### config.mk
export PLATFORM = asap7
export DESIGN_NAME = uart_rx_core
export DESIGN_NICKNAME = d
export VERILOG_FILES = /design/src/rtl/uart_rx_core.sv
export SDC_FILE = /design/constraint.sdc
export NUM_CORES = 1
export LEC_CHECK = 0
export BUFFER_PORTS_ARGS = -buffer_cell BUFx2_ASAP7_75t_R
export CAP_MARGIN = 20
export CORE_ASPECT_RATIO = 1.25
export CORE_MARGIN = 3
export CORE_UTILIZATION = 50
export CORNER = BC
export DETAILED_ROUTE_END_ITERATION = 16
export GPL_ROUTABILITY_DRIVEN = 0
export MAX_ROUTING_LAYER = M5
export PLACE_DENSITY = 0.77
export REMOVE_ABC_BUFFERS = 1
export SETUP_SLACK_MARGIN = 15.0
export SYNTH_ARGS = -nofsm -noshare
export SYNTH_HDL_FRONTEND = slang
export SYNTH_SLANG_ARGS = --single-unit
### constraint.sdc
# times in ps, capacitances in fF
create_clock -name clk_i -period 300 [get_ports clk_i]
set_input_delay 0 -clock clk_i [delete_from_list [all_inputs] [get_ports clk_i]]
set_output_delay 0 -clock clk_i [all_outputs]
set_load 3 [all_outputs]
### src/rtl/uart_rx_core.sv
`default_nettype none
// ---------------------------------------------------------------------------
// uart_rx_core -- 8N1 UART receiver feeding a first-word-fall-through FIFO (rev 1.0)
// ---------------------------------------------------------------------------
module uart_rx_core #(
  parameter int DIV_WIDTH  = 16,
  parameter int FIFO_DEPTH = 4
) (
  input  logic                 clk_i,
  input  logic                 rst_n_i,
  input  logic                 rx_i,
  input  logic [DIV_WIDTH-1:0] divisor_i,
  output logic [7:0]           data_o,
  output logic                 valid_o,
  input  logic                 ready_i,
  output logic                 frame_err_o,
  output logic                 overrun_o,
  input  logic                 clear_i,
  output logic                 busy_o
);

  localparam int AW = (FIFO_DEPTH > 1) ? $clog2(FIFO_DEPTH) : 1;
  localparam int CW = AW + 1;
  localparam logic [DIV_WIDTH-1:0] DIV_MIN   = DIV_WIDTH'(4);
  localparam logic [DIV_WIDTH-1:0] CNT_ONE   = DIV_WIDTH'(1);
  localparam logic [CW-1:0]        FIFO_FULL = CW'(FIFO_DEPTH);

  typedef enum logic [1:0] {
    S_IDLE  = 2'd0,
    S_START = 2'd1,
    S_DATA  = 2'd2,
    S_STOP  = 2'd3
  } state_t;

  state_t               state_q, state_d;
  logic                 sync_q, rx_s_q, rx_prev_q;
  logic [DIV_WIDTH-1:0] cnt_q, cnt_d;
  logic [DIV_WIDTH-1:0] div_eff;
  logic [2:0]           bit_q, bit_d;
  logic [7:0]           shift_q, shift_d;
  logic                 push, set_ferr, expire;

  logic [7:0]           mem_q [FIFO_DEPTH];
  logic [AW-1:0]        wr_ptr_q, wr_ptr_d, rd_ptr_q, rd_ptr_d;
  logic [CW-1:0]        count_q, count_d;
  logic                 frame_err_q, frame_err_d, overrun_q, overrun_d;
  logic                 pop, full, wr_en, drop;

  assign div_eff = (divisor_i < DIV_MIN) ? DIV_MIN : divisor_i;
  assign expire  = (cnt_q == CNT_ONE);

  always_comb begin
    state_d  = state_q;
    cnt_d    = cnt_q;
    bit_d    = bit_q;
    shift_d  = shift_q;
    push     = 1'b0;
    set_ferr = 1'b0;
    unique case (state_q)
      S_IDLE: begin
        // rx_prev_q stays low through a break, so a low stop bit cannot retrigger
        if (!rx_s_q && rx_prev_q) begin
          cnt_d   = div_eff >> 1;
          state_d = S_START;
        end
      end
      S_START: begin
        if (expire) begin
          if (rx_s_q) begin
            cnt_d   = '0;
            state_d = S_IDLE;
          end else begin
            cnt_d   = div_eff;
            bit_d   = 3'd0;
            state_d = S_DATA;
          end
        end else begin
          cnt_d = cnt_q - CNT_ONE;
        end
      end
      S_DATA: begin
        if (expire) begin
          shift_d = {rx_s_q, shift_q[7:1]};
          cnt_d   = div_eff;
          if (bit_q == 3'd7) begin
            state_d = S_STOP;
          end else begin
            bit_d = bit_q + 3'd1;
          end
        end else begin
          cnt_d = cnt_q - CNT_ONE;
        end
      end
      S_STOP: begin
        if (expire) begin
          cnt_d   = '0;
          state_d = S_IDLE;
          if (rx_s_q) begin
            push = 1'b1;
          end else begin
            set_ferr = 1'b1;
          end
        end else begin
          cnt_d = cnt_q - CNT_ONE;
        end
      end
      default: state_d = S_IDLE;
    endcase
  end

  assign valid_o = (count_q != '0);
  assign pop     = valid_o & ready_i;
  assign full    = (count_q == FIFO_FULL);
  // A pop in the same cycle frees the slot, so a full FIFO can still accept
  assign wr_en   = push & (~full | pop);
  assign drop    = push & full & ~pop;

  always_comb begin
    wr_ptr_d    = wr_ptr_q + AW'(wr_en);
    rd_ptr_d    = rd_ptr_q + AW'(pop);
    count_d     = count_q + CW'(wr_en) - CW'(pop);
    frame_err_d = set_ferr | (frame_err_q & ~clear_i);
    overrun_d   = drop | (overrun_q & ~clear_i);
  end

  always_ff @(posedge clk_i or negedge rst_n_i) begin
    if (!rst_n_i) begin
      sync_q      <= 1'b1;
      rx_s_q      <= 1'b1;
      rx_prev_q   <= 1'b1;
      state_q     <= S_IDLE;
      cnt_q       <= '0;
      bit_q       <= '0;
      shift_q     <= '0;
      wr_ptr_q    <= '0;
      rd_ptr_q    <= '0;
      count_q     <= '0;
      frame_err_q <= 1'b0;
      overrun_q   <= 1'b0;
    end else begin
      sync_q      <= rx_i;
      rx_s_q      <= sync_q;
      rx_prev_q   <= rx_s_q;
      state_q     <= state_d;
      cnt_q       <= cnt_d;
      bit_q       <= bit_d;
      shift_q     <= shift_d;
      wr_ptr_q    <= wr_ptr_d;
      rd_ptr_q    <= rd_ptr_d;
      count_q     <= count_d;
      frame_err_q <= frame_err_d;
      overrun_q   <= overrun_d;
    end
  end

  always_ff @(posedge clk_i) begin
    if (wr_en) begin
      mem_q[wr_ptr_q] <= shift_q;
    end
  end

  assign data_o      = valid_o ? mem_q[rd_ptr_q] : 8'h00;
  assign frame_err_o = frame_err_q;
  assign overrun_o   = overrun_q;
  assign busy_o      = (state_q != S_IDLE);

endmodule

`default_nettype wire

Yosys cells after proc, flatten, opt, wreduce, memory -nomap -nowiden
Memories as Yosys holds them, arrays and structs flattened.
Index checks and enable logic that the tools add are counted.
- register bits: 41
- memory bits (writable): 32
- output and inout port bits: 12
- memories: 1
- memory list (name ; depth ; bits a word ; read ports ; clocked after memory_dff ; wr ports ; RTL line ; source):
    mem_q ; 4 ; 8 ; 1 ; 0 ; 1 ; 43 ; logic [7:0] mem_q [FIFO_DEPTH];
- add/sub/neg operators: 6
- magnitude comparators: 1
- equal/unequal tests: 13
- mux-type cells: 28
- bitwise logic cells: 12
- reduce and logical (&&, ||, !) cells: 9
- operators by type and width (cell ; number):
    $mux W16 ; 6
    $pmux W16 S4 ; 1
    $eq A16 B1 Y1 const B ; 1
    $lt A16 B3 Y1 const B ; 1
    $sub A16 B1 Y16 const B ; 1
    $ne A2 B2 Y1 const B ; 7
    $mux W2 ; 6
    $mux W3 ; 4
    $reduce_and A5 Y1 ; 2
    $mux W1 ; 8
    $mux W8 ; 1
    $pmux W2 S4 ; 1
    $and A1 B1 Y1 ; 6
    $eq A3 B3 Y1 const B ; 2
    $pmux W3 S2 ; 1
    $add A2 B1 Y2 ; 2
    $eq A2 B2 Y1 const B ; 2
    $reduce_bool A2 Y1 ; 2
    $add A3 B1 Y3 ; 1
    $add A3 B1 Y3 const B ; 1
    $not A1 Y1 ; 3
    $or A1 B1 Y1 ; 3
    $reduce_bool A3 Y1 ; 1
    $sub A3 B1 Y3 ; 1
    5 further kinds ; 5

Depth between registers and ports, before layout
Gate-level depths: netlist (run 1).
- word-level depth: 6
- mapped depth: 9

Worst setup path before layout (run 1)
OpenSTA, ideal clock, no wires.
- path kind: flip-flop to flip-flop
- from: register cnt_q[6]
- to: register count_q[2]
- arrival: 257.4 ps
- path slack: 27.9 ps
- cell stages (with the launch flop): 10
- period minus slack after synthesis: 272.1 ps
- path through: DFFASRHQNx1 > AND5x1 > BUFx2 > BUFx2 > AND3x1 > XNOR2x2 > AND2x2 > FAx1 > XNOR2x2 > XNOR2x2
- cells in the longest elaborated chain, start to end: 6
- ends and longest elaborated chain (item ; RTL line ; source):
    start, declared ; 37 ; logic [DIV_WIDTH-1:0] cnt_q, cnt_d;
    start signal, assigned ; 145 ; cnt_q <= cnt_d;
    $eq A16 B1 Y1 ; 50 ; assign expire = (cnt_q == CNT_ONE);
    $mux W1 ; 95 ; if (expire) begin
    $mux W1 ; 59 ; unique case (state_q)
    $and A1 B1 Y1 ; 115 ; assign wr_en = push & (~full | pop);
    $add A3 B1 Y3 ; 121 ; count_d = count_q + CW'(wr_en) - CW'(pop);
    $sub A3 B1 Y3 ; 121 ;
    via count_d[2] ; 45 ; logic [CW-1:0] count_q, count_d;
    end signal, assigned ; 150 ; count_q <= count_d;
    end, declared ; 45 ;
The timed path passes the listed nets, and every way through them passes these cells.
A chain may end at the register's enable or synchronous reset.

Worst setup path in the final report (run 1)
- from: register cnt_q[11]
- to: register count_q[2]
Same word-level chain as after synthesis.

==> results.json, run 1 <==
{
  "finClkSkew_ps": 3.61,
  "postSynthAreaPerCell_um2": 0.137,
  "syn-cell-area_um2": 60.1,
  "track_usage_pct": 6.75,
  "endpoint_kind": "flip-flop",
  "cts_tree": "done",
  "wl_per_cell_um": 1.90,
  "die_w_um": 15.8,
  "hold_slack_ps": 2.34,
  "ant_nets": 0,
  "fill_cells": 589,
  "synth_top_area_share_pct": 25.9,
  "finalSetupViolCount": 0,
  "io_pins": 33,
  "core_um2": 116,
  "tightest_slew_ps": 133,
  "yosys-top-cells-count": "49 x AND2x2, 46 x AOI21x1, 46 x INVx1",
  "critical_path_buf_inv_count": 0,
  "cts.sinks": 73,
  "area_delta_synth_final_pct": 19.3,
  "power-per-cell-area_nw_per_um2": 20900,
  "overflow": 0,
  "worst_path_max_delay_cell": "DFFASRHQNx1",
  "ys_seq_area_share_pct": 41.4,
  "drive_gt1_share_pct": 39.4,
  "clkSlewWorstSetupHoldPaths_ps": 19,
  "fmax_mhz": 3730,
  "synth_top_area_cell": "DFFASRHQNx1",
  "period_share_pct": 89.3,
  "worstHoldStart": "ready_i",
  "placed_cell_area_um2": 65.6,
  "initial_core_util_pct": 51.8,
  "critPathArrivalTime_ps": 302,
  "vdd_drop_max_mv": 7.57,
  "drtIter0Drc": 141,
  "synth.most_common_cell": "AND2x2",
  "status": "completed",
  "n_antenna_cell": 0,
  "rows": 44,
  "path_cells": "AND5x2 > AND5x2 > AND3x1 > XNOR2x2 > AND2x2 > FAx1 > XNOR2x2 > XNOR2x2",
  "grt_pass1_wl_mm": 2.01,
  "postLayoutCellArea_um2": 71.7,
  "slew_violations": 0,
  "crit_family": "simple AND/OR/NAND/NOR gates",
  "grt_pass1_vias": 4118,
  "ys_warn_count": 1,
  "vias": 4402,
  "grt_max_degree": 39,
  "slew_headroom_pct": 58.4,
  "port-buffer-count": 32,
  "pre_cts_slack_ps": 36.8,
  "numPlacedInstances": 581,
  "synth-async-reset-ratio_pct": 56.2,
  "fin_crit_ps": 268,
  "hold_viol": 0,
  "critPathMostFrequentCell": "XNOR2x2",
  "required_ps": 334,
  "total_power_mw": 1.50,
  "wl_mm": 1.24,
  "cts_resized": 0,
  "synthCells": 438,
  "cts_buffers": 9,
  "routed_via_density": 6.76,
  "crit_start": "cnt_q[11]",
  "leakage_nw": 41.0,
  "synth.area.top_cells": "DFFASRHQNx1 26%, DFFHQNx1 16%, AOI21x1 8.9%",
  "hold_path_class": "in2reg",
  "worst-path-max-fanout": 5,
  "design.die.area_um2": 289,
  "die_h_um": 18.3,
  "start_kind": "flip-flop",
  "critPathMaxStageDelay_ps": 57,
  "setup_tns_ps": 0,
  "fin_cells": 651,
  "drtPass1Iterations": 4,
  "worst_slack_ps": 32.2,
  "h-tree-depth": 3,
  "cap_viol_max_count": 0,
  "drc_errors": 0,
  "yosysUniqueCellTypes": 33,
  "rsz0062_at_grt": "false",
  "synth_ff_type": "DFFASRHQNx1",
  "final_core_util_pct": 61.8,
  "cts-root-buf": "BUFx4",
  "final_nets": 580,
  "synth_seq_cells": 73,
  "clockBufferDepth": 2,
  "clock_latency_ps": 48,
  "r2r_start": "cnt_q[11]",
  "dp_hpwl_um": 897,
  "criticalPathCategory": "reg2reg"
}
[sequential cells by signal (all words and copies together), names as in the netlist]
| name | count |
|---|---|
| frame_err_o | 1 |
| wr_ptr_q | 2 |
| rx_s_q | 1 |
| overrun_o | 1 |
| mem_q | 32 |
| count_q | 3 |
| sync_q | 1 |
| rd_ptr_q | 2 |
| rx_prev_q | 1 |
| bit_q | 3 |
| state_q | 2 |
| shift_q | 8 |
| cnt_q | 16 |
[what timing repair did]
| action | CTS | global route |
|---|---|---|
| endpoints found under the hold margin | 62 | 0 |
| setup buffers | 0 | 0 |
| hold buffers | 54 | 0 |
[path summary, 6_finish.rpt]
path | end | slack [ps] | depth (start not counted)
worst max-delay path | count_q[2] | 32 | 8
worst min-delay path | count_q[0] | 2 | 4
worst max register to register | count_q[2] | 32 | 8
worst min register to register | rx_s_q | 32 | 1
max in group asynchronous | cnt_q[0] | 239 | 6
min in group asynchronous | sync_q | 7 | 6
[layout make-up]
class | count | area (um2) | share of cell area [%]
Inverter | 46 | 2.01 | 2.80
Clock buffer | 12 | 1.87 | 2.60
Sequential cell | 73 | 24.9 | 34.7
Timing Repair Buffer | 94 | 6.97 | 9.72
Clock inverter | 4 | 0.365 | 0.508
Tap cell | 88 | 2.57 | 3.58
Multi-Input combinational cell | 293 | 31.3 | 43.6
Tie cell | 41 | 1.79 | 2.50
[per-layer routing]
layer | part of all wire, % | track usage (%) | wire length (um)
M3 | 53 | 11.2 | 651
M4 | 10 | 2.24 | 129
M2 | 35 | 10.5 | 432
M6 | 0 | - | 0
M5 | 1.7 | 1.02 | 21
M7 | 0 | - | 0
[logic make-up (layout without fill, tap and decap cells)]
group | count (synthesis) | after routing | synth area share, %
compound gates | 139 | 139 | 26.4
xor+xnor | 8 | 8 | 2.13
fa+ha+maj | 1 | 1 | 0.340
buf+inv | 71 | 156 | 6.50
flops | 73 | 73 | 41.4
other cells | 1 | 41 | 0.0728
simple gates | 145 | 145 | 23.1
[cell usage in the layout (no fill, tap or decap), types with 5 or more instances in the layout]
cell type,Yosys,layout
XNOR2x2,7,7
OR2x2,9,9
BUFx4,0,9
AO22x1,5,5
DFFHQNx1,32,32
BUFx3,0,8
OR4x1,6,6
OAI21x1,5,5
NAND2x1,29,29
AO221x1,10,10
OA21x2,19,19
AO32x1,6,6
AO21x1,21,21
AND3x1,18,18
INVx1,46,46
DFFASRHQNx1,41,41
BUFx2,24,87
AND2x2,49,49
OA211x2,20,20
OR5x1,6,6
AOI21x1,46,46
AND4x1,8,8
TIEHIx1,1,41
NOR2x1,6,6
[power by group]
part | switching (mW) | internal, mW | leakage, nW
sequential | 0.0894 | 0.417 | 8.51
clock | 0.146 | 0.174 | 1.92
combinational | 0.317 | 0.358 | 30.6
[worst min-delay path, stage by stage]
cell and delay, ps:
BUFx2 10, BUFx2 16, AO21x1 15, OA211x2 21
Power figures use the tool's default switching activity.
==> inputs of run 2 (changes only) <==
--- a/config.mk
+++ b/config.mk
@@ -14,7 +14,7 @@
 export DETAILED_ROUTE_END_ITERATION = 16
 export GPL_ROUTABILITY_DRIVEN = 0
 export MAX_ROUTING_LAYER = M5
-export PLACE_DENSITY = 0.77
+export PLACE_DENSITY = 0.75
 export REMOVE_ABC_BUFFERS = 1
 export SETUP_SLACK_MARGIN = 15.0
 export SYNTH_ARGS = -nofsm -noshare
==> constraint.sdc (replaced) <==
# times in ps, capacitances in fF
create_clock -name clk_i -period 300 [get_ports clk_i]
set_input_delay 30 -clock clk_i [delete_from_list [all_inputs] [get_ports clk_i]]
set_output_delay 30 -clock clk_i [all_outputs]
set_load 3 [all_outputs]
==> run 2 against run 1 <==
Against the previous run: the run now ends with hold timing unresolved; critical path depth is the same; wire length shrank 5.4%; sequential share of layout area grew 1.7 points; flip-flop and latch count is the same; cell count shrank 8.0%; design area shrank 4.7%; hold slack lost 3.5 ps; clock power grew 2%; clock skew shrank 0.47 ps; critical path type unchanged; largest cell class unchanged; highest routed layer unchanged.
==> results.json, run 2 (synthesized netlist as in run 1, its figures left out) <==
{
  "status": "finished with violations",
  "violations": "hold timing",
  "period_share_pct": 89.7,
  "drtIter0Drc": 111,
  "h-tree-depth": 3,
  "power-per-cell-area_nw_per_um2": 21400,
  "fill_cells": 596,
  "largest_reg_flops": 32,
  "n_antenna_cell": 0,
  "rows": 44,
  "grt_pass1_vias": 3880,
  "design.die.area_um2": 289,
  "drc_errors": 0,
  "critPathMostFrequentCell": "XNOR2x2",
  "rsz0062_at_grt": "false",
  "grt_max_degree": 42,
  "core_um2": 116,
  "io_pins": 33,
  "layout_common_cells": "49 x AND2x2, 46 x INVx1, 46 x AOI21x1",
  "drtPass1Iterations": 4,
  "hold_slack_ps": -1.16,
  "pre_cts_slack_ps": 35.2,
  "postLayoutCellArea_um2": 68.4,
  "r2r_start": "cnt_q[11]",
  "critPathArrivalTime_ps": 304,
  "layout_commonest_cell": "AND2x2",
  "drive_gt1_share_pct": 33.3,
  "cts_resized": 0,
  "area_delta_synth_final_pct": 13.8,
  "grt_pass1_wl_mm": 1.90,
  "critPathMaxStageDelay_ps": 58,
  "setup_tns_ps": 0,
  "fin_crit_ps": 269,
  "cts.sinks": 73,
  "worst_path_max_delay_cell": "DFFASRHQNx1",
  "fmax_mhz": 3710,
  "final_nets": 528,
  "endpoint_kind": "flip-flop",
  "die_h_um": 18.3,
  "cts-root-buf": "BUFx4",
  "r2r_cells": 8,
  "port-buffer-count": 32,
  "cts_tree": "done",
  "overflow": 0,
  "path_cells": "AND5x2 > AND5x2 > AND3x1 > XNOR2x2 > AND2x2 > FAx1 > XNOR2x2 > XNOR2x2",
  "die_w_um": 15.8,
  "wl_per_cell_um": 1.95,
  "cap_viol_max_count": 0,
  "cts_buffers": 9,
  "hold_path_class": "in2async",
  "hold_viol": 2,
  "regMostFlops": "mem_q",
  "clkSlewWorstSetupHoldPaths_ps": 20,
  "clockBufferDepth": 2,
  "dp_hpwl_um": 886,
  "worst_slack_ps": 30.8,
  "clock_latency_ps": 48,
  "finalSetupViolCount": 0,
  "vias": 4142,
  "required_ps": 334,
  "r2r-end": "count_q[2]",
  "reg.largest.list": "mem_q x32, cnt_q x16, shift_q x8",
  "finClkSkew_ps": 3.14,
  "wl_mm": 1.17,
  "ant_nets": 0,
  "slew_headroom_pct": 51.7,
  "criticalPathCategory": "reg2reg",
  "track_usage_pct": 6.41,
  "post-cts-setup-buffer-count": 0,
  "r2r_slack_ps": 31,
  "vdd_drop_max_mv": 7.62,
  "slew_violations": 0,
  "worst-path-max-fanout": 5,
  "initial_core_util_pct": 51.8,
  "leakage_nw": 38.6,
  "placed_cell_area_um2": 65.5,
  "routed_via_density": 6.91,
  "tightest_slew_ps": 155,
  "start_kind": "flip-flop"
}
run 2: cell types whose count changed in the layout (fill, tap and decap cells not counted), sizes merged:
cell	delta
BUF	-53
CKINVDC	+2
INV	-1
run 2: through the flow:
stage / util, % / std cells / power [mW]
after global routing: 58.9 / 599 / 1.51
after global placement: 56.4 / 580 / 1.14
final: 58.9 / 599 / 1.46
after CTS: 58.9 / 599 / 1.47
after floorplan: - / 453 / 1.02
after detailed placement: 56.4 / 580 / 1.15
run 2: final cells by class:
type	count	area (um2)	share of cell area (%)
Clock buffer	11	1.79	2.62
Clock inverter	5	0.889	1.30
Inverter	46	2.01	2.94
Multi-Input combinational cell	293	31.3	45.8
Sequential cell	73	24.9	36.4
Tap cell	88	2.57	3.75
Tie cell	41	1.79	2.62
Timing Repair Buffer	42	3.16	4.63
run 2: report_power, final:
part           leakage, nW  total, mW  switching, mW  internal, mW
sequential            8.51      0.505         0.0875         0.417
clock                 1.97      0.324          0.151         0.173
combinational         28.2      0.632          0.304         0.327
total                 38.6       1.46          0.543         0.917
run 2: what timing repair did:
item,4_1_cts,5_1_grt
endpoints found under the setup margin,0,0
endpoints found under the hold margin,2,0
hold buffers,3,0
run 2: worst max-delay path by stage:
stage / startpoint / to / slack, ps
finish: cnt_q[11] / count_q[2] / 31
global route: cnt_q[11] / count_q[2] / 26
CTS: cnt_q[11] / count_q[2] / 32
detailed placement: cnt_q[12] / count_q[2] / 35
global placement: cnt_q[12] / count_q[2] / 38
floorplan: cnt_q[9] / count_q[2] / 30
run 2: routing by layer:
| metal | global-route usage [%] | up-vias | routed length [um] |
|---|---|---|---|
| M6 | - | 0 | 0 |
| M7 | - | - | 0 |
| M1 | - | 1628 | - |
| M4 | 2.35 | 23 | 129 |
| M5 | 1.33 | 0 | 21 |
| M3 | 10.0 | 194 | 594 |
| M2 | 10.2 | 2297 | 422 |
run 2: critical path, delay by kind of cell (launching register included):
family                   cells  cell delay [ps]
XOR/XNOR                     3               75
adder cells (fa/ha/maj)      1               17
flip-flops                   1               58
AND/OR/NAND/NOR              4              106
==> inputs of run 3 (changes only) <==
--- a/config.mk
+++ b/config.mk
@@ -5,14 +5,17 @@
 export SDC_FILE = /design/constraint.sdc
 export NUM_CORES = 1
 export LEC_CHECK = 0
+export ABC_AREA = 1
 export BUFFER_PORTS_ARGS = -buffer_cell BUFx2_ASAP7_75t_R
 export CAP_MARGIN = 20
 export CORE_ASPECT_RATIO = 1.25
 export CORE_MARGIN = 3
 export CORE_UTILIZATION = 50
 export CORNER = BC
+export CTS_CLUSTER_DIAMETER = 40
 export DETAILED_ROUTE_END_ITERATION = 16
 export GPL_ROUTABILITY_DRIVEN = 0
+export HOLD_SLACK_MARGIN = 5.0
 export MAX_ROUTING_LAYER = M5
 export PLACE_DENSITY = 0.75
 export REMOVE_ABC_BUFFERS = 1
==> run 3 against run 2 <==
Against the previous run: the flow now finishes without violations; flip-flop and latch count did not move; power rose by 12%; die area rose by 3.3%; wire length rose by 2.7%; clock power fell by 2%; setup slack got worse by 6.2 ps; area after synthesis rose by 5.2%; critical path depth rose by 3; clock-buffer cell count rose by 2; critical path type unchanged.
==> results.json, run 3 <==
{
  "status": "completed",
  "core_um2": 121,
  "crit_start": "cnt_q[4]",
  "fmax_mhz": 3630,
  "endpoint_kind": "flip-flop",
  "slew_headroom_pct": 54.7,
  "wl_per_cell_um": 1.83,
  "cts_buffers": 9,
  "layout_common_cells": "90 x OAI21x1, 72 x INVx1, 60 x AO21x1",
  "drive_gt1_share_pct": 22.1,
  "h-tree-depth": 3,
  "critPathArrivalTime_ps": 309,
  "grt_pass1_vias": 4063,
  "dp_hpwl_um": 902,
  "ys_seq_area_share_pct": 39.3,
  "drtPass1Iterations": 2,
  "cts.sinks": 73,
  "synthCells": 476,
  "hold_slack_ps": 6.08,
  "total_power_mw": 1.63,
  "yosysUniqueCellTypes": 33,
  "yosys-top-cells-count": "90 x OAI21x1, 72 x INVx1, 60 x AO21x1",
  "hold_path_class": "in2async",
  "area_delta_synth_final_pct": 13.7,
  "cap_viol_max_count": 0,
  "cts-root-buf": "BUFx4",
  "final_nets": 582,
  "clock_latency_ps": 47,
  "grt_pass1_wl_mm": 1.96,
  "synth-async-reset-ratio_pct": 56.2,
  "synth.area.top_cells": "DFFASRHQNx1 25%, OAI21x1 17%, DFFHQNx1 15%",
  "ys_warn_count": 1,
  "fin_crit_ps": 275,
  "setup_tns_ps": 0,
  "synth.most_common_cell": "OAI21x1",
  "route.m4.wl_um": 104,
  "drc_errors": 0,
  "finalSetupViolCount": 0,
  "reg.largest.list": "mem_q x32, cnt_q x16, shift_q x8",
  "hold_viol": 0,
  "drtIter0Drc": 53,
  "period_share_pct": 91.8,
  "synth_seq_cells": 73,
  "fill_cells": 669,
  "rsz0062_at_grt": "false",
  "postSynthAreaPerCell_um2": 0.133,
  "dr_wl_m3_um": 648,
  "vdd_drop_max_mv": 7.90,
  "port-buffer-count": 32,
  "track_usage_pct": 6.44,
  "tightest_slew_ps": 145,
  "clkSlewWorstSetupHoldPaths_ps": 18,
  "n_antenna_cell": 0,
  "die_w_um": 16.1,
  "syn-cell-area_um2": 63.2,
  "overflow": 0,
  "rows": 45,
  "wl_m2_um": 403,
  "leakage_nw": 37.6,
  "finClkSkew_ps": 3.07,
  "grt_max_degree": 42,
  "power-per-cell-area_nw_per_um2": 22700,
  "criticalPathCategory": "reg2reg",
  "clockBufferDepth": 2,
  "worst-path-max-fanout": 5,
  "synth_ff_type": "DFFASRHQNx1",
  "ant_nets": 0,
  "cts_tree": "done",
  "required_ps": 334,
  "largest_reg_flops": 32,
  "die_h_um": 18.6,
  "wl_mm": 1.20,
  "regMostFlops": "mem_q",
  "slew_violations": 0,
  "io_pins": 33,
  "design.die.area_um2": 298,
  "initial_core_util_pct": 52.1,
  "vias": 4207,
  "synth_top_area_cell": "DFFASRHQNx1",
  "start_kind": "flip-flop",
  "r2r_start": "cnt_q[4]",
  "synth_top_area_share_pct": 24.6,
  "routed_via_density": 6.42,
  "layout_commonest_cell": "OAI21x1"
}
[run 3: per-stage QoR]
step | setup WS, ps | instances | util (%) | area, um2
4_1_cts | 26.8 | 655 | 59.2 | 71.9
3_3_place_gp | 36.2 | 622 | 56.4 | 68.4
3_5_place_dp | 30.7 | 622 | 56.4 | 68.4
6_report | 24.5 | 655 | 59.2 | 71.9
2_1_floorplan | 10.6 | 491 | - | 62.7
5_1_grt | 15.1 | 655 | 59.2 | 71.9
[run 3: cell type report]
cell class / instances / area [um2] / area share, %
Clock buffer: 13 / 1.98 / 2.76
Clock inverter: 3 / 0.219 / 0.304
Inverter: 77 / 3.46 / 4.81
Multi-Input combinational cell: 300 / 32.6 / 45.3
Sequential cell: 73 / 24.9 / 34.6
Tap cell: 90 / 2.62 / 3.65
Tie cell: 41 / 1.79 / 2.50
Timing Repair Buffer: 58 / 4.36 / 6.07
[run 3: metal layers]
layer / global-route usage (%) / share of wire (%)
M7: - / 0
M6: - / 0
M5: 1.77 / 3.7
M4: 1.72 / 8.7
M3: 10.7 / 54
M2: 9.72 / 34
[run 3: report_power, final]
group          internal (mW)  switching (mW)  leakage, nW
registers              0.429          0.0850         9.92
clock network          0.179           0.137         1.89
logic                  0.357           0.448         25.8
total                  0.965           0.670         37.6
[run 3: cells by family (layout without fill, tap and decap cells)]
kind of cell | after synthesis | in the layout | share of synthesized area (%)
DFF | 73 | 73 | 39.3
AOI/OAI and AO/OA | 194 | 194 | 33.2
adders and majority gates | 1 | 1 | 0.323
xor gates and xnor gates | 9 | 9 | 2.28
other | 1 | 41 | 0.0692
and+or+nand+nor | 96 | 96 | 15.7
buffers and inverters | 102 | 151 | 9.09
[run 3: final timing paths]
| path | depth (start not counted) | slack, ps | end |
|---|---|---|---|
| setup / recovery | 11 | 25 | count_q[2] |
| hold / removal | 1 | 6 | rd_ptr_q[1] |
| setup reg to reg | 11 | 25 | count_q[2] |
| hold reg to reg | 1 | 31 | rx_s_q |
| max in group asynchronous | 1 | 232 | sync_q |
| min in group clk_i | 5 | 7 | cnt_q[0] |
[run 3: repair_timing]
item | CTS | global route
resized for setup | 0 | 0
hold buffers | 17 | 0
setup buffers | 0 | 0
hold endpoints to repair | 13 | 0
[run 3: critical path, stage by stage, from the launching register on]
cell and delay, ps:
DFFASRHQNx1 57, NAND2x2 20, NOR2x2 16, NAND2x2 19, NOR3x2 24, NOR2x1 11, INVx1 14, NAND2x1 16
AND2x2 18, FAx1 14, XOR2x2 28, XOR2x2 23
